## config.mk

```make
export PLATFORM = ihp-sg13g2
export DESIGN_NAME = sink_transfer_scheduler
export DESIGN_NICKNAME = d
export VERILOG_FILES = /design/src/rtl/sink_transfer_scheduler.sv
export SDC_FILE = /design/constraint.sdc
export NUM_CORES = 1
export LEC_CHECK = 0
export BUFFER_PORTS_ARGS = -buffer_cell sg13g2_buf_2
export CAP_MARGIN = 20
export CORE_UTILIZATION = 55
export CTS_CLUSTER_SIZE = 7
export DETAILED_ROUTE_END_ITERATION = 8
export PLACE_DENSITY = 0.84
export SETUP_SLACK_MARGIN = 0.2
export SKIP_CTS_REPAIR_TIMING = 1
export SLEW_MARGIN = 20
export SYNTH_ARGS = -nofsm -noshare
export SYNTH_HDL_FRONTEND = slang
export SYNTH_SLANG_ARGS = --single-unit
```

## constraint.sdc

```tcl
create_clock -name pclk -period 4.35 [get_ports pclk]
set_clock_uncertainty 0.15 [all_clocks]
set_input_delay 0.87 -clock pclk [delete_from_list [all_inputs] [get_ports pclk]]
set_output_delay 0.87 -clock pclk [all_outputs]
set_load 0.02 [all_outputs]
```

## src/rtl/sink_transfer_scheduler.sv

```systemverilog
// Round-robin sink arbiter that moves one word per grant from a sink data register
// to its routed source address using an APB read followed by an APB write.
module sink_transfer_scheduler #(
    parameter int                     NSINKS     = 4,
    parameter int                     NSOURCES   = 4,
    parameter int                     ADDR_WIDTH = 8,
    parameter int                     DATA_WIDTH = 32,
    parameter logic [ADDR_WIDTH-1:0]  SINK_BASE  = ADDR_WIDTH'(8'h10),
    parameter int                     TIMEOUT    = 16
) (
    input  logic                        pclk,
    input  logic                        rst,
    input  logic [NSINKS-1:0]           valids_active,
    output logic [$clog2(NSINKS)-1:0]   current_idx,
    output logic                        busy,
    output logic                        xfer_done,
    output logic                        xfer_err,
    input  logic                        route_we,
    input  logic [$clog2(NSINKS)-1:0]   route_idx,
    input  logic [ADDR_WIDTH-1:0]       route_dest,
    output logic                        psel,
    output logic                        penable,
    output logic                        pwrite,
    output logic [ADDR_WIDTH-1:0]       paddr,
    output logic [DATA_WIDTH-1:0]       pwdata,
    input  logic [DATA_WIDTH-1:0]       prdata,
    input  logic                        pready
);

    localparam int IDX_W = $clog2(NSINKS);
    localparam int CNT_W = (TIMEOUT > 0) ? $clog2(TIMEOUT + 1) : 1;

    if (NSINKS < 2) begin : g_bad_nsinks
        $error("NSINKS must be at least 2");
    end
    if (NSOURCES < 1) begin : g_bad_nsources
        $error("NSOURCES must be at least 1");
    end

    typedef enum logic [2:0] {
        ST_IDLE      = 3'd0,
        ST_RD_SETUP  = 3'd1,
        ST_RD_ACCESS = 3'd2,
        ST_WR_SETUP  = 3'd3,
        ST_WR_ACCESS = 3'd4,
        ST_DONE      = 3'd5
    } state_t;

    state_t                  state_r, state_s;
    logic [IDX_W-1:0]        last_r, last_s;
    logic [IDX_W-1:0]        cur_r, cur_s;
    logic [ADDR_WIDTH-1:0]   dest_r, dest_s;
    logic [DATA_WIDTH-1:0]   data_r, data_s;
    logic [CNT_W-1:0]        cnt_r, cnt_s;
    logic                    psel_r, psel_s;
    logic                    penable_r, penable_s;
    logic                    pwrite_r, pwrite_s;
    logic [ADDR_WIDTH-1:0]   paddr_r, paddr_s;
    logic [DATA_WIDTH-1:0]   pwdata_r, pwdata_s;
    logic                    busy_r, busy_s;
    logic                    done_r, done_s;
    logic                    err_r, err_s;
    logic [ADDR_WIDTH-1:0]   route_r [NSINKS];
    logic                    found_s;
    logic [IDX_W-1:0]        sel_s;
    logic [IDX_W-1:0]        cand_s;
    logic                    tmo_s;

    assign current_idx = cur_r;
    assign busy        = busy_r;
    assign xfer_done   = done_r;
    assign xfer_err    = err_r;
    assign psel        = psel_r;
    assign penable     = penable_r;
    assign pwrite      = pwrite_r;
    assign paddr       = paddr_r;
    assign pwdata      = pwdata_r;

    // The abort fires on the cycle the stall count would reach TIMEOUT.
    assign tmo_s = (TIMEOUT > 0) && (cnt_r == CNT_W'(TIMEOUT - 1));

    // Round-robin search starting one past the last served sink.
    always_comb begin
        found_s = 1'b0;
        sel_s   = {IDX_W{1'b0}};
        cand_s  = {IDX_W{1'b0}};
        for (int i = 1; i <= NSINKS; i++) begin
            cand_s = IDX_W'((int'(last_r) + i) % NSINKS);
            if (!found_s && valids_active[cand_s]) begin
                found_s = 1'b1;
                sel_s   = cand_s;
            end else begin
                sel_s = sel_s;
            end
        end
    end

    // Next-state and next-output logic for the transfer sequencer.
    always_comb begin
        state_s   = state_r;
        last_s    = last_r;
        cur_s     = cur_r;
        dest_s    = dest_r;
        data_s    = data_r;
        cnt_s     = cnt_r;
        psel_s    = psel_r;
        penable_s = penable_r;
        pwrite_s  = pwrite_r;
        paddr_s   = paddr_r;
        pwdata_s  = pwdata_r;
        busy_s    = busy_r;
        done_s    = 1'b0;
        err_s     = 1'b0;
        case (state_r)
            ST_IDLE: begin
                if (found_s) begin
                    state_s   = ST_RD_SETUP;
                    cur_s     = sel_s;
                    dest_s    = route_r[sel_s];
                    psel_s    = 1'b1;
                    penable_s = 1'b0;
                    pwrite_s  = 1'b0;
                    paddr_s   = SINK_BASE + ADDR_WIDTH'(sel_s);
                    busy_s    = 1'b1;
                end else begin
                    state_s = ST_IDLE;
                end
            end
            ST_RD_SETUP: begin
                state_s   = ST_RD_ACCESS;
                penable_s = 1'b1;
                cnt_s     = {CNT_W{1'b0}};
            end
            ST_RD_ACCESS: begin
                if (pready) begin
                    state_s   = ST_WR_SETUP;
                    data_s    = prdata;
                    penable_s = 1'b0;
                    pwrite_s  = 1'b1;
                    paddr_s   = dest_r;
                    pwdata_s  = prdata;
                end else if (tmo_s) begin
                    state_s   = ST_DONE;
                    psel_s    = 1'b0;
                    penable_s = 1'b0;
                    pwrite_s  = 1'b0;
                    busy_s    = 1'b0;
                    done_s    = 1'b1;
                    err_s     = 1'b1;
                    last_s    = cur_r;
                end else begin
                    cnt_s = cnt_r + CNT_W'(1);
                end
            end
            ST_WR_SETUP: begin
                state_s   = ST_WR_ACCESS;
                penable_s = 1'b1;
                cnt_s     = {CNT_W{1'b0}};
            end
            ST_WR_ACCESS: begin
                if (pready || tmo_s) begin
                    state_s   = ST_DONE;
                    psel_s    = 1'b0;
                    penable_s = 1'b0;
                    pwrite_s  = 1'b0;
                    busy_s    = 1'b0;
                    done_s    = 1'b1;
                    err_s     = !pready;
                    last_s    = cur_r;
                end else begin
                    cnt_s = cnt_r + CNT_W'(1);
                end
            end
            ST_DONE: begin
                state_s = ST_IDLE;
            end
            default: begin
                state_s   = ST_IDLE;
                psel_s    = 1'b0;
                penable_s = 1'b0;
                pwrite_s  = 1'b0;
                busy_s    = 1'b0;
            end
        endcase
    end

    // State, bookkeeping and registered APB/status outputs.
    always_ff @(posedge pclk or posedge rst) begin
        if (rst) begin
            state_r   <= ST_IDLE;
            last_r    <= IDX_W'(NSINKS - 1);
            cur_r     <= {IDX_W{1'b0}};
            dest_r    <= {ADDR_WIDTH{1'b0}};
            data_r    <= {DATA_WIDTH{1'b0}};
            cnt_r     <= {CNT_W{1'b0}};
            psel_r    <= 1'b0;
            penable_r <= 1'b0;
            pwrite_r  <= 1'b0;
            paddr_r   <= {ADDR_WIDTH{1'b0}};
            pwdata_r  <= {DATA_WIDTH{1'b0}};
            busy_r    <= 1'b0;
            done_r    <= 1'b0;
            err_r     <= 1'b0;
        end else begin
            state_r   <= state_s;
            last_r    <= last_s;
            cur_r     <= cur_s;
            dest_r    <= dest_s;
            data_r    <= data_s;
            cnt_r     <= cnt_s;
            psel_r    <= psel_s;
            penable_r <= penable_s;
            pwrite_r  <= pwrite_s;
            paddr_r   <= paddr_s;
            pwdata_r  <= pwdata_s;
            busy_r    <= busy_s;
            done_r    <= done_s;
            err_r     <= err_s;
        end
    end

    // Route table; writable in any state, in-flight transfers use the latched copy.
    always_ff @(posedge pclk or posedge rst) begin
        if (rst) begin
            for (int i = 0; i < NSINKS; i++) begin
                route_r[i] <= {ADDR_WIDTH{1'b0}};
            end
        end else if (route_we && (int'(route_idx) < NSINKS)) begin
            route_r[route_idx] <= route_dest;
        end else begin
            route_r <= route_r;
        end
    end

endmodule

```

### Word-level counts from Yosys, hierarchy flattened

Cells that the tools add are included.

* reduce and logical (&&, ||, !) cells: 24
* order comparisons: 7
* bitwise gates (word level): 4
* add/sub/neg operators: 6
* mux-type cells: 54
* equality and inequality tests: 14

Operator list (count)
* 8-bit 2-to-1 mux: 5
* 32-bit bitwise mux: 1
* 1-bit 2-to-1 mux: 20
* 8-bit binary-select mux with 2-bit select: 1
* 8-bit demux with 2-bit select: 1
* 8-bit one-hot mux with 2 select lines: 1
* 4-bit AND reduction: 4
* 5-bit 2-to-1 mux: 3
* 3-bit one-hot mux with 5 select lines: 1
* 5-bit one-hot mux with 3 select lines: 1
* 2-bit 2-to-1 mux: 7
* 2-bit != test (second input constant): 7
* 2-bit by 3-bit less-than comparator with 1-bit output (second input constant): 4
* 3-bit 2-to-1 mux: 3
* 1-bit binary-select mux with 2-bit select: 4
* 1-bit one-hot mux with 4 select lines: 2
* 5-bit by 2-bit adder with 6-bit output (first input constant): 1
* 3-bit by 2-bit == test with 1-bit output (second input constant): 2
* 3-bit == test (second input constant): 2
* 3-bit greater-or-equal comparator (second input constant): 2
* 2-bit NOT with 3-bit output: 2
* 2-bit AND reduction: 3
* 5-bit by 1-bit adder with 5-bit output (second input constant): 1
* 5-bit by 4-bit == test with 1-bit output (second input constant): 1
* other kinds (19): 30

* register bits after elaboration: 97
* word-level logic and storage cells: 125
* bits of input ports: 50

### Logic depth before layout (Yosys ltp)

Gate-level depths: netlist of the first run.

* word-level depth: 17
* mapped depth: 8
* mapped depth without buffers: 6

### Least setup slack after synthesis of the first run

No wires, ideal clock.

* path kind: in2reg
* start: input port valids_active[1]
* end: register dest_r[0]
* data arrival time: 1.683 ns
* path slack: 2.396 ns
* data required time: 4.079 ns
* stages: 7
* setup time: 0.121 ns
* buffers on the path: 2
* cells stage by stage: or2_1 > a221oi_1 > buf_2 > buf_2 > mux2_1 > nand2_1 > nand2_1

* cells in the longest elaborated chain, start to end: 16
* elaborated cells on any way between the ends: 27
* classes of those cells: mux: 19; bitwise: 1; reduce/logical: 7

RTL lines
* start: declaration: RTL line 13 `input logic [NSINKS-1:0] valids_active,`
* 1-bit binary-select mux with 2-bit select: RTL line 89 `if (!found_s && valids_active[cand_s]) begin`
* 1-bit 2-to-1 mux (implied by the code): RTL line 89
* 1-bit 2-to-1 mux: RTL line 89
* 1-bit zero test: RTL line 89
* 1-bit logical AND: RTL line 89
* 1-bit 2-to-1 mux: RTL line 89
* 1-bit zero test: RTL line 89
* 1-bit logical AND: RTL line 89
* 1-bit 2-to-1 mux: RTL line 89
* 1-bit zero test: RTL line 89
* 1-bit logical AND: RTL line 89
* 2-bit 2-to-1 mux: RTL line 89
* 2-bit NOT with 3-bit output (implied by the code): RTL line 119 `dest_s = route_r[sel_s];`
* 8-bit binary-select mux with 2-bit select: RTL line 119
* 8-bit 2-to-1 mux (implied by the code) (2 in a row): RTL line 119
* end signal: assignment: RTL line 193 `dest_r <= {ADDR_WIDTH{1'b0}};`
* end signal: assignment: RTL line 208 `dest_r <= dest_s;`
* end: declaration: RTL line 52 `logic [ADDR_WIDTH-1:0] dest_r, dest_s;`

Several ways; a longest one is shown, not always the timed one. The select of a mux whose other input is x is not followed.
A chain may end at the register's enable or synchronous reset.

### Final worst setup path of the first run

* start: input port valids_active[1]
* end: register dest_r[7]

The elaborated chain is that of the path after synthesis.

==> results of run 1 <==
## metrics by stage
stage	setup slack, ps	util [%]	power (mW)	std cells	hold WS [ps]
2_1_floorplan	1451	-	2.314	338	117.8
3_3_place_gp	2075	64.47	2.561	450	128.0
3_5_place_dp	2020	64.47	2.598	450	133.3
4_1_cts	2378	68.01	3.115	482	144.7
5_1_grt	2318	68.01	3.233	482	161.1
6_report	2370	68.01	3.102	482	143.3
## cells in the final DEF (no fill, tap or decap), drive strengths merged
cell type    n
nor2        18
nor4         2
or2          3
nor2b        1
and4         1
buf        146
or4          1
xor2         2
a21oi        8
inv         31
nand2b       6
nand3       12
nand2       28
dfrbpq      97
nand3b       1
o21ai       14
and2         2
a221oi       2
nor3         6
a21o         2
xnor2        2
nand4        1
a22oi       12
mux2        84
## final timing paths
kind                                        startpoint                endpoint  slack, ps  cells after the start
worst max-delay path                  valids_active[1]   dest_r[7]$_DFFE_PP0P_       2370                      7
worst min-delay path                pwrite$_DFFE_PP0P_      pwrite$_DFFE_PP0P_        140                      2
worst max register to register  state_r[1]$_DFFE_PP0P_  pwdata[13]$_DFFE_PP0P_       2690                      7
worst min register to register      pwrite$_DFFE_PP0P_      pwrite$_DFFE_PP0P_        140                      2
max in group asynchronous                          rst  route_r[0]$_DFFE_PP0P_       2510                      6
min in group asynchronous                          rst  pwdata[31]$_DFFE_PP0P_        630                      2
## per-layer routing
metal   vias up  share of wire (%)
Metal1     1540                  -
Metal2     1366                 51
Metal3       59                 47
Metal4        2                2.2
Metal5        -              0.063
## kinds of logic (layout without fill, tap and decap cells)
kind of cell / after synthesis / count (layout) / synth area share [%]
mux: 84 / 84 / 19.77
buf+inv: 33 / 177 / 3.714
flops: 97 / 97 / 61.57
xor+xnor: 4 / 4 / 0.7523
simple gates: 82 / 82 / 9.215
compound gates: 38 / 38 / 4.978
## state kept, by name, summed over array words and instances, names as in the netlist
| name | count |
|---|---|
| state_r | 3 |
| route_r | 32 |
| pwrite | 1 |
| paddr | 8 |
| busy | 1 |
| cnt_r | 5 |
| xfer_done | 1 |
| dest_r | 8 |
| last_r | 2 |
| xfer_err | 1 |
| penable | 1 |
| pwdata | 32 |
| current_idx | 2 |
## layout make-up
class,instances,area (sq um),share of cell area (%)
flip-flops and latches,97,4752,52.18
inverters,16,88.91,0.9763
multi-input cells,208,2680,29.43
repair buffers,129,1112,12.21
clock inverters,15,81.65,0.8966
clock buffers,17,391.9,4.304
## worst register-to-register path, stage by stage (launching register included)
cell,delay [ps]
sg13g2_dfrbpq_1,250
sg13g2_nand2b_1,140
sg13g2_nor2_2,130
sg13g2_nand2_2,110
sg13g2_buf_1,180
sg13g2_buf_1,190
sg13g2_buf_1,210
sg13g2_mux2_1,180
## power by group
group          switching, mW  internal [mW]
logic                  0.438          0.392
clock network          0.221          0.288
registers              0.125           1.64
total                  0.784           2.32
==> summary by stage, run 1 <==
STA
The max-fanout violation count was 1. At the pin with the least slew margin, the transition time is 543.5 ps. The smallest clock period supported by the final layout is computed as 1980 ps. The number of max-slew violations in the final report is 0.

The setup TNS is 0 ps. The worst relative slew slack is 78.32%. The final clock period utilization by the worst path is 45.51%. The total setup violations reported at the end of the flow is 0. The hold violation count in the final report is 0. Static timing analysis puts the maximum clock frequency at 0.5051 GHz. Setup repair after global routing left no endpoint under its margin.

Drt
The sum of routed wire length over all layers is 14.19 mm. Across all layers, the routed design uses 2967 vias. After detailed routing, the average wire length per cell comes to 29.43 microns. The number of vias per cell is 6.156. The first routing iteration left 191 violations. Detailed routing placed a total of 6.602 mm of wire on Metal3. The first detailed-routing pass took 4 iterations. Once detail routing completed, the nets flagged for antenna violations numbered 0. The number of remaining DRC errors is 0.

The routed design uses 306 microns of Metal4 wire. The routed length on Metal2 is 7.267 mm.

Floorplanning
The height of the die is 153.5 microns. The initial core utilization is 57.64%. The area of the die is 0.02355 sq mm. Across the placement rows, the number of tap cells is 0. The top-level I/O count is 98. The horizontal extent of the die is 153.5 microns.

The core area is 0.01339 sq mm. Row generation in the floorplan step produced 30 rows.

Global route
The most utilized layer in the global route result is Metal2. Entering global routing, the biggest net connects 17 pins. Summed over all layers, the global routing overflow is 0. Global routing used 13.35% of the available Metal3 tracks. For this run, the total global-route usage over all layers was measured as 8.319%.

In the global route stage, Metal4 resource usage came out at 0.01936%. The Metal2 global-route usage is 20.77%. The wire length of the first global-routing pass is 22.20 mm. The initial antenna violation count came to 0. The number of global-route vias before repair is 3157.

Synthesis
The library cell with the highest instance count after synthesis is sg13g2_dfrbpq_1. For this run, the number of Yosys warnings is 1. Counting instances in the post-synthesis netlist gives the leading cell types as sg13g2_dfrbpq_1 (97), sg13g2_mux2_1 (83), sg13g2_nand2_1 (25), sg13g2_nor2_1 (17), sg13g2_inv_1 (15). The count of mapped cells out of synthesis is 338.

The count of different cell masters after synthesis is 33. The register bit total from synthesis is 97. The main flop type after synthesis is sg13g2_dfrbpq_1. Summing every instance area after synthesis gives 0.007718 sq mm.

The cell type with the largest total area after synthesis is sg13g2_dfrbpq_1. The number of nets handed over by synthesis was 388. Sequential elements use 61.57% of the synthesized area. In this run the biggest area consumer among cell types represents 61.57% of the synthesized area. After synthesis, the cell types taking the most area are sg13g2_dfrbpq_1 (62%), sg13g2_mux2_1 (20%), sg13g2_nand2_1 (2.4%), sg13g2_a22oi_1 (1.7%), sg13g2_o21ai_1 (1.6%). The mean cell area of the mapped netlist is 22.84 sq um.

Cells and area
After the last flow step, the layout net total stands at 519. The final non-filler cell area is 0.009106 sq mm. Counting the fill cells in the layout gives 583.

The repair_antennas step left the layout with diodes totalling 0. The share of final-layout standard cells stronger than drive strength 1 is 25.52%. From synthesis to final layout, the design area changed by 17.98%.

Outcome
The run finished, with violations left. The checks that failed: max-fanout violations.

Placement
The final weighted congestion of routability-driven global placement is 0.5149. The HPWL after detailed placement is 10.85 mm. After detailed placement, the total cell area comes to 0.008633 sq mm.

The count of buffers added on input and output ports is 97.

Clocking
Clock-pin slew was measured on the worst setup and hold paths at 40 ps. The number of clock sinks is 97. The source-to-sink clock delay at the later pin of the worst-skew pair is 330 ps. The number of buffers inserted during clock tree synthesis is 17. The H-tree was split into 4 levels.

TritonCTS built the clock tree. The number of buffers between clock root and the deepest sink is 2. The clock root buffer is sg13g2_buf_4.

Critical path
The peak fanout along the critical path is 8. By startpoint and endpoint, the worst setup path is classified as in -> reg. The dominant delay contributor by cell family on the critical path is compound AO/OA/AOI/OAI gates. The largest stage delay on the critical path is 310 ps. The critical path required time is 4420 ps. The element type at the critical path end is a flip-flop. The worst setup path is launched from a primary input. The arrival time reported for the critical path endpoint is 2050 ps. The number of buffer and inverter stages on the critical path is 2. Walking the worst path, the cells encountered are buf_2 -> or2_1 -> a221oi_1 -> buf_1 -> mux2_1 -> a22oi_1 -> nand2_1.

The slowest stage cell on the critical path is sg13g2_a221oi_1.

Pwr
The standby leakage power is 336.0 nW. IR analysis of the VDD net gives a maximum drop of 6.026 mV. The power per cell area is 340.6 mW/mm^2.

Worst hold path
The path class of the tightest hold or removal check is reg -> reg.

Run
Max-cap violations in this run came to 0.
Note: power is estimated with default switching activity, not from simulation.
==> inputs of run 2 (changes only) <==
--- a/config.mk
+++ b/config.mk
@@ -5,12 +5,13 @@
 export SDC_FILE = /design/constraint.sdc
 export NUM_CORES = 1
 export LEC_CHECK = 0
+export ABC_AREA = 1
 export BUFFER_PORTS_ARGS = -buffer_cell sg13g2_buf_2
 export CAP_MARGIN = 20
-export CORE_UTILIZATION = 55
+export CORE_UTILIZATION = 50
 export CTS_CLUSTER_SIZE = 7
 export DETAILED_ROUTE_END_ITERATION = 8
-export PLACE_DENSITY = 0.84
+export PLACE_DENSITY = 0.8
 export SETUP_SLACK_MARGIN = 0.2
 export SKIP_CTS_REPAIR_TIMING = 1
 export SLEW_MARGIN = 20
==> constraint.sdc (replaced) <==
create_clock -name pclk -period 1.7 [get_ports pclk]
set_clock_uncertainty 0.15 [all_clocks]
set_input_delay 0.34 -clock pclk [delete_from_list [all_inputs] [get_ports pclk]]
set_output_delay 0.34 -clock pclk [all_outputs]
set_load 0.02 [all_outputs]
==> run 2 against run 1 <==
The run still ends with max-fanout violations unresolved. Die area increased by 14%. Sequential power increased to 2.5 times the previous value. Total power increased to 2.9 times the previous value. Largest power group unchanged. Non-clock buffer count increased by 39. Critical path depth increased by 7. Clock power increased to 2.6 times the previous value. Global-route usage decreased by 0.57 points. Critical endpoint is now dest_r[4]$_DFFE_PP0P_.
==> summary by stage, run 2 <==
Synthesis
The cell type with the largest total area after synthesis is sg13g2_dfrbpq_1 (unchanged). The main flop type after synthesis is sg13g2_dfrbpq_1 (unchanged). The count of different cell masters after synthesis was 29 (was 33). The sequential-to-total area share from yosys stat is 57.25% (was 61.57%). The fraction of synthesized cell area taken by the top area cell type was 57.25% (was 61.57%). The synthesized net count is 528 (was 388).

The count of mapped cells out of synthesis is 478 (was 338). Most instantiated cells after synthesis: sg13g2_dfrbpq_1 (97), sg13g2_nand2_1 (81), sg13g2_inv_1 (56), sg13g2_nand3_1 (48), sg13g2_o21ai_1 (48) (was sg13g2_dfrbpq_1 (97), sg13g2_mux2_1 (83), sg13g2_nand2_1 (25), sg13g2_nor2_1 (17), sg13g2_inv_1 (15)). The netlist area before placement is 0.008301 sq mm (was 0.007718 sq mm).

The register bit total from synthesis is 97 (unchanged). The mean cell area of the mapped netlist is 17.37 sq um (was 22.84 sq um). Ranking of synthesized cells by area: sg13g2_dfrbpq_1 (57%), sg13g2_nand2_1 (7.1%), sg13g2_mux2_1 (7.0%), sg13g2_nand3_1 (5.2%), sg13g2_o21ai_1 (5.2%) (was sg13g2_dfrbpq_1 (62%), sg13g2_mux2_1 (20%), sg13g2_nand2_1 (2.4%), sg13g2_a22oi_1 (1.7%), sg13g2_o21ai_1 (1.6%)).

The count of warnings emitted by yosys is 1 (unchanged). The library cell with the highest instance count after synthesis is sg13g2_dfrbpq_1 (unchanged).

STA
The final hold slack is 44.05 ps (was 143.3 ps). The setup TNS is 0 ps (unchanged). Derived from the worst setup path, the maximum achievable clock frequency is 0.6771 GHz. The clock period could shrink to 1477 ps. RSZ-0062 raised after global routing: yes (was no). The hold violation count in the final report is 0 (unchanged). The number of max-slew violations in the final report is 0 (unchanged). The smallest setup slack after layout is 223.1 ps (was 2370 ps). The max-fanout violation count is 1 (unchanged). The final clock period utilization by the worst path is 86.88%. The worst relative slew slack came to 87.96% (was 78.32%).

The total setup violations reported at the end of the flow is 0 (unchanged). The worst-margin pin slew is 301.9 ps (was 543.5 ps).

Drt
The remaining antenna violation count after routing is 0 (unchanged). The wire length per cell after detailed routing is 23.92 microns (was 29.43 microns). The number of DRC markers after the initial detailed-route iteration was 192 (was 191). The sum of routed wire length over all layers is 15.72 mm (was 14.19 mm). The number of vias per cell is 5.712 (was 6.156). The number of remaining DRC errors is 0 (unchanged).

The number of search-and-repair iterations in the first detailed-routing pass is 4 (unchanged). The total via count in the routed design is 3753 (was 2967).

Floorplanning
The height of the die came to 163.8 microns (was 153.5 microns). The number of core rows is 33 (was 30). The core area came to 0.01599 sq mm (was 0.01339 sq mm). The area of the die was 0.02685 sq mm (was 0.02355 sq mm). The top-level I/O count is 98 (unchanged). The count of inserted tapcells came to 0 (unchanged). The horizontal extent of the die is 163.8 microns (was 153.5 microns). The initial core utilization is 51.92% (was 57.64%).

Placement
The final weighted congestion of routability-driven global placement was 0.5367 (was 0.5149). The count of port buffers added during placement is 97 (unchanged). The post-placement cell count was 600 (was 450).

The post-placement setup slack is 29.39 ps (was 2020 ps). The HPWL after detailed placement is 12.22 mm (was 10.85 mm).

Critical path
The endpoint of the worst setup timing path is dest_r[4]$_DFFE_PP0P_ (was dest_r[7]$_DFFE_PP0P_). The worst reg-to-reg setup slack is 220 ps (was 2690 ps). The arrival time reported for the critical path endpoint is 1550 ps (was 2050 ps). The critical path required time came to 1770 ps (was 4420 ps). The depth of the most critical reg-to-reg path is 14 (was 7). The peak fanout along the critical path is 8 (unchanged). The reg-to-reg startpoint is last_r[0]$_DFFE_PP1P_ (was state_r[1]$_DFFE_PP0P_). The destination of the worst register-to-register timing path is dest_r[4]$_DFFE_PP0P_ (was pwdata[13]$_DFFE_PP0P_). The critical path startpoint category is a flip-flop (was primary input). The critical path class is reg -> reg (was in -> reg). The launching instance or port of the critical path is last_r[0]$_DFFE_PP1P_ (was valids_active[1]). The element type at the critical path end was a flip-flop (unchanged).

Global route
The number of global-route vias before repair is 3770 (was 3157). The wire length of the first global-routing pass is 23.93 mm (was 22.20 mm). The maximum number of pins on one net before global-route repair is 17 (unchanged). The global-route usage over all layers was 7.748% (was 8.319%). The sum of overflow across all layers after global routing is 0 (unchanged). The initial antenna violation count is 0 (unchanged).

Cells and area
The count of nets after finishing was 694 (was 519). The relative area change from synthesis to final layout is 21.86% (was 17.98%). Top library cells by usage in the layout, fill and taps aside: sg13g2_buf_2 (108), sg13g2_dfrbpq_1 (95), sg13g2_nand2_1 (71) (was sg13g2_dfrbpq_1 (97), sg13g2_buf_2 (97), sg13g2_mux2_1 (83)).

The library cell used most frequently in the layout, excluding fill and tap cells, is sg13g2_buf_2. The number of standard cells in the layout, taps in and fillers out is 657 (was 482). The number of antenna cells inserted came to 0 (unchanged). The number of filler instances in the final layout came to 786 (was 583). The share of final-layout standard cells stronger than drive strength 1 came to 29.83% (was 25.52%).

Clocking
The number of clock sinks came to 97 (unchanged). The source-to-sink clock delay at the later pin of the worst-skew pair was 340 ps (was 330 ps). The clock root buffer is sg13g2_buf_4 (unchanged). The TritonCTS clock tree is done (unchanged). The H-tree depth is 4 (unchanged). The number of buffers between clock root and the deepest sink is 2 (unchanged). The CTS clock-pin slew for the worst setup and hold paths was 40 ps (about the same). The number of buffers inserted during clock tree synthesis is 17 (unchanged).

Pwr
The maximum vdd ir drop is 19.22 mV (was 6.026 mV). The standby leakage power is 436.4 nW (was 336.0 nW). The power consumption is 9.079 mW (was 3.102 mW). The power per cell area was 897.6 mW/mm^2 (was 340.6 mW/mm^2).

Outcome
Status: finished, violations left (unchanged). Failing checks: max-fanout violations (unchanged).

Run
The max-cap check violation count is 0 (unchanged).

Worst hold path
The classification of the worst-slack hold path is in -> reg (was reg -> reg).
## run 2: cell types whose count changed in the layout (fill, tap and decap cells not counted), moves of 11 or more
cell            previous run  this run
sg13g2_buf_1              32        54
sg13g2_buf_2              97       108
sg13g2_inv_1              30        66
sg13g2_mux2_1             83        32
sg13g2_nand2_1            25        71
sg13g2_nand2_2             3        36
sg13g2_nand3_1            12        48
sg13g2_nor2_2              1        12
sg13g2_o21ai_1            14        48
## run 2: layer usage
layer   track usage (%)  wire length [microns]  vias up  share of wire (%)
Metal1                -                      -     1969                  -
Metal2            20.39                   9112     1687                 58
Metal3            11.37                   6094       93                 39
Metal4           0.2559                    493        4                3.1
Metal5                0                     15        -              0.095
## run 2: cell type report
| cell class | instances | area, sq um | share of cell area, % |
|---|---|---|---|
| clock buffers | 17 | 391.9 | 3.874 |
| clock inverters | 15 | 81.65 | 0.8072 |
| inverters | 61 | 372.0 | 3.677 |
| multi-input cells | 299 | 3026 | 29.92 |
| flip-flops and latches | 97 | 4756 | 47.01 |
| repair buffers | 168 | 1488 | 14.71 |
## run 2: worst min-delay path by stage
stage                                    start                endpoint  slack [ps]  cells after the start
final                               prdata[19]  pwdata[19]$_DFFE_PP0P_          40                      2
after global routing                prdata[15]  pwdata[15]$_DFFE_PP0P_           8                      2
after CTS                               pready      xfer_err$_DFF_PP0_         -10                      2
after detailed placement  cnt_r[4]$_DFFE_PP0P_    cnt_r[4]$_DFFE_PP0P_         130                      2
after global placement    cnt_r[4]$_DFFE_PP0P_    cnt_r[4]$_DFFE_PP0P_         120                      2
after floorplan           cnt_r[4]$_DFFE_PP0P_    cnt_r[4]$_DFFE_PP0P_         110                      2
## run 2: critical path: stages, from the launching register on
cell and delay, ps:
sg13g2_dfrbpq_2 210, sg13g2_buf_8 100, sg13g2_nand2_2 80, sg13g2_inv_2 40
sg13g2_nor2_2 30, sg13g2_nand2_2 60, sg13g2_nand3_1 120, sg13g2_nand2_1 70
sg13g2_nand2_2 120, sg13g2_buf_1 100, sg13g2_nand3_1 50, sg13g2_nand3_1 100
sg13g2_nand2_2 70, sg13g2_nand2_2 50, sg13g2_nand2_2 30
## run 2: cell families after synthesis
family | after synthesis | synth area share [%]
multiplexers | 32 | 6.995
AO/OA/AOI/OAI | 66 | 7.453
flip-flops | 97 | 57.25
buffers and inverters | 82 | 7.191
XOR/XNOR | 2 | 0.3497
AND/OR/NAND/NOR | 199 | 20.77
## run 2: through the flow
stage	instance area (sq um)	util, %
floorplan	8306	-
global placement	9302	58.19
detailed placement	9302	58.19
CTS	9776	61.15
global route	10120	63.27
finish	10120	63.27
## run 2: power by group
part           total, mW  internal (mW)  switching [mW]
Clock               1.31          0.736           0.578
Sequential          4.46           4.17           0.290
Combinational       3.31           1.42            1.88
==> inputs of run 3 (changes only) <==
--- a/config.mk
+++ b/config.mk
@@ -11,7 +11,8 @@
 export CORE_UTILIZATION = 50
 export CTS_CLUSTER_SIZE = 7
 export DETAILED_ROUTE_END_ITERATION = 8
-export PLACE_DENSITY = 0.8
+export GPL_ROUTABILITY_DRIVEN = 0
+export PLACE_DENSITY = 0.9
 export SETUP_SLACK_MARGIN = 0.2
 export SKIP_CTS_REPAIR_TIMING = 1
 export SLEW_MARGIN = 20
==> run 3 against run 2 <==
The run still ends with max-fanout violations unresolved. Register-to-register slack worse by 30 ps. Core utilization about the same. Clock power about the same. Sequential share of layout area about the same. Non-clock buffer count down 4. Total power up 0.34%. Design area about the same. Critical endpoint unchanged. Largest power group unchanged.
==> summary by stage, run 3 (synthesis results as in run 2) <==
Outcome
Status: finished, violations left (unchanged). Failing checks: max-fanout violations (unchanged).

STA
The final clock period utilization by the worst path is 88.37% (was 86.88%). The setup TNS came to 0 ps (unchanged). The worst relative slew slack is 89.06% (was 87.96%). The number of max-slew violations in the final report is 0 (unchanged). RSZ-0062 raised after global routing: yes (unchanged).

The smallest setup slack after layout is 197.8 ps (was 223.1 ps). The total setup violations reported at the end of the flow is 0 (unchanged). The highest achievable clock rate is 0.6657 GHz (was 0.6771 GHz). The hold violation count in the final report is 0 (unchanged). The max-fanout violation count came to 1 (unchanged).

The post-layout minimum cycle time came to 1502 ps (was 1477 ps). The worst-margin pin slew is 274.4 ps (was 301.9 ps).

Pwr
The internal power component was 6.398 mW (was 6.328 mW). The fraction of power spent switching nets is 29.77% (was 30.30%). The standby leakage power came to 439.8 nW (was 436.4 nW). The power dissipated by switching net loads is 2.712 mW (was 2.751 mW). The power per cell area was 900.9 mW/mm^2 (was 897.6 mW/mm^2). The maximum vdd ir drop is 9.747 mV (was 19.22 mV). The power consumption is 9.110 mW (was 9.079 mW). The sequential share of power was 49.1% (about the same). The part of the total power dissipated in combinational logic is 36.7% (was 36.4%). The clock power share came to 14.2% (was 14.5%).

Run
The max-cap check violation count is 0 (unchanged).

Placement
The post-placement cell count is 597 (was 600). The post-placement setup slack is 20.72 ps (was 29.39 ps). The HPWL after detailed placement is 12.31 mm (was 12.22 mm). The count of port buffers added during placement came to 97 (unchanged).

Drt
The sum of routed wire length over all layers came to 15.90 mm (was 15.72 mm). The remaining antenna violation count after routing is 0 (unchanged). The number of vias per cell is 5.861 (was 5.712). The number of DRC markers after the initial detailed-route iteration came to 256 (was 192).

The wire length per cell after detailed routing is 24.35 microns (was 23.92 microns). The number of search-and-repair iterations in the first detailed-routing pass is 4 (unchanged). The number of remaining DRC errors is 0 (unchanged).

The total via count in the routed design came to 3827 (was 3753).

Critical path
The number of buffer and inverter stages on the critical path was 3 (unchanged). The critical path class is reg -> reg (unchanged). Critical Path, Cell by Cell: buf_8 -> nand2_2 -> nand2_2 -> inv_1 -> nand2_2 -> nand2_2 -> nand2b_1 -> nor2_2 -> inv_1 -> nand2_2 -> nand3_1 -> nand2_1 -> nand2_2 -> nand2_2 (was buf_8 -> nand2_2 -> inv_2 -> nor2_2 -> nand2_2 -> nand3_1 -> nand2_1 -> nand2_2 -> buf_1 -> nand3_1 -> nand3_1 -> nand2_2 -> nand2_2 -> nand2_2). The critical path startpoint category was a flip-flop (unchanged). The arrival time reported for the critical path endpoint is 1560 ps (was 1550 ps). The peak fanout along the critical path is 8 (unchanged). The dominant delay contributor by cell family on the critical path is simple AND/OR/NAND/NOR gates (unchanged). The slowest stage cell on the critical path was sg13g2_dfrbpq_2 (unchanged). The cell depth of the worst setup path is 14 (unchanged). The critical path required time is 1760 ps (was 1770 ps).

The largest stage delay on the critical path is 250 ps (was 210 ps). The element type at the critical path end is a flip-flop (unchanged). The depth of the most critical reg-to-reg path is 14 (unchanged).

The cell repeated most along the worst path is sg13g2_nand2_2 (unchanged).

Cells and area
The number of antenna cells inserted was 0 (unchanged). The leading cell type in the layout, fill and taps excluded was sg13g2_buf_2 (unchanged). The count of nets after finishing is 690 (was 694).

The number of standard cells in the layout, taps in and fillers out was 653 (was 657). The relative area change from synthesis to final layout was 21.81% (was 21.86%). Top library cells by usage in the layout, fill and taps aside: sg13g2_buf_2 (108), sg13g2_dfrbpq_1 (96), sg13g2_nand2_1 (74) (was sg13g2_buf_2 (108), sg13g2_dfrbpq_1 (95), sg13g2_nand2_1 (71)). The number of filler instances in the final layout is 773 (was 786). The share of final-layout standard cells stronger than drive strength 1 is 29.10% (was 29.83%).

Global route
The global-route usage over all layers is 8.022% (was 7.748%). The maximum number of pins on one net before global-route repair is 17 (unchanged). The wire length of the first global-routing pass is 24.45 mm (was 23.93 mm). The number of global-route vias before repair is 3825 (was 3770). The sum of overflow across all layers after global routing is 0 (unchanged). The initial antenna violation count is 0 (unchanged).

Floorplanning
The height of the die was 163.8 microns (unchanged). The initial core utilization is 51.92% (unchanged). The horizontal extent of the die is 163.8 microns (unchanged).

The area of the die came to 0.02685 sq mm (unchanged). The core area is 0.01599 sq mm (unchanged). The top-level I/O count is 98 (unchanged). The number of core rows was 33 (unchanged). The count of inserted tapcells was 0 (unchanged).

Clocking
The number of buffers inserted during clock tree synthesis is 17 (unchanged). The H-tree depth is 4 (unchanged). The source-to-sink clock delay at the later pin of the worst-skew pair is 330 ps (was 340 ps). The number of buffers between clock root and the deepest sink is 2 (unchanged).

The CTS clock-pin slew for the worst setup and hold paths was 40 ps (about the same). The number of clock sinks is 97 (unchanged). The TritonCTS clock tree is done (unchanged). The clock root buffer is sg13g2_buf_4 (unchanged).

Worst hold path
The depth of the worst hold-timing path came to 2 (unchanged). The classification of the worst-slack hold path is in -> reg (unchanged).
[run 3: power by group through the flow]
stage / Sequential [mW] / Combinational [mW] / Clock (mW)
global route: 4.54 / 3.67 / 1.41
detailed placement: 4.50 / 2.97 / 0
floorplan: 4.69 / 1.87 / 0
finish: 4.47 / 3.34 / 1.30
CTS: 4.48 / 2.99 / 1.32
global placement: 4.47 / 2.87 / 0
[run 3: final timing paths]
path	slack [ps]	endpoint	from
setup / recovery	200	dest_r[4]$_DFFE_PP0P_	last_r[0]$_DFFE_PP1P_
hold / removal	50	pwdata[6]$_DFFE_PP0P_	prdata[6]
setup reg to reg	200	dest_r[4]$_DFFE_PP0P_	last_r[0]$_DFFE_PP1P_
hold reg to reg	140	cnt_r[4]$_DFFE_PP0P_	cnt_r[4]$_DFFE_PP0P_
max in group asynchronous	850	xfer_done$_DFF_PP0_	rst
min in group asynchronous	100	pwdata[12]$_DFFE_PP0P_	rst
[run 3: layout make-up]
cell class	count	area [sq um]	area share (%)
inverter	61	357.4	3.535
multi-input combinational	299	2997	29.64
sequential	97	4754	47.01
clock inverter	15	81.65	0.8075
clock buffer	17	391.9	3.876
timing repair buffer	164	1530	15.13
[run 3: worst register-to-register path: stages (launching register included)]
cell	delay (ps)
sg13g2_dfrbpq_2	250
sg13g2_buf_8	100
sg13g2_nand2_2	60
sg13g2_nand2_2	50
sg13g2_inv_1	50
sg13g2_nand2_2	50
sg13g2_nand2_2	70
sg13g2_nand2b_1	120
sg13g2_nor2_2	90
sg13g2_inv_1	50
sg13g2_nand2_2	80
sg13g2_nand3_1	120
sg13g2_nand2_1	60
sg13g2_nand2_2	50
sg13g2_nand2_2	40
[run 3: through the flow]
step / cell area, sq um / hold WS (ps) / util, %
after detailed placement: 9310 / 123.3 / 58.23
after floorplan: 8306 / 107.8 / -
final: 10110 / 48.40 / 63.25
after global placement: 9310 / 123.8 / 58.23
after global routing: 10110 / 2.123 / 63.25
after CTS: 9783 / -9.663 / 61.20
[run 3: layer usage]
| layer | up-vias | wire [microns] | track usage [%] |
|---|---|---|---|
| Metal1 | 1966 | - | - |
| Metal2 | 1737 | 9176 | 22.10 |
| Metal3 | 122 | 5807 | 10.86 |
| Metal4 | 2 | 905 | 0.4436 |
| Metal5 | - | 14 | 0 |
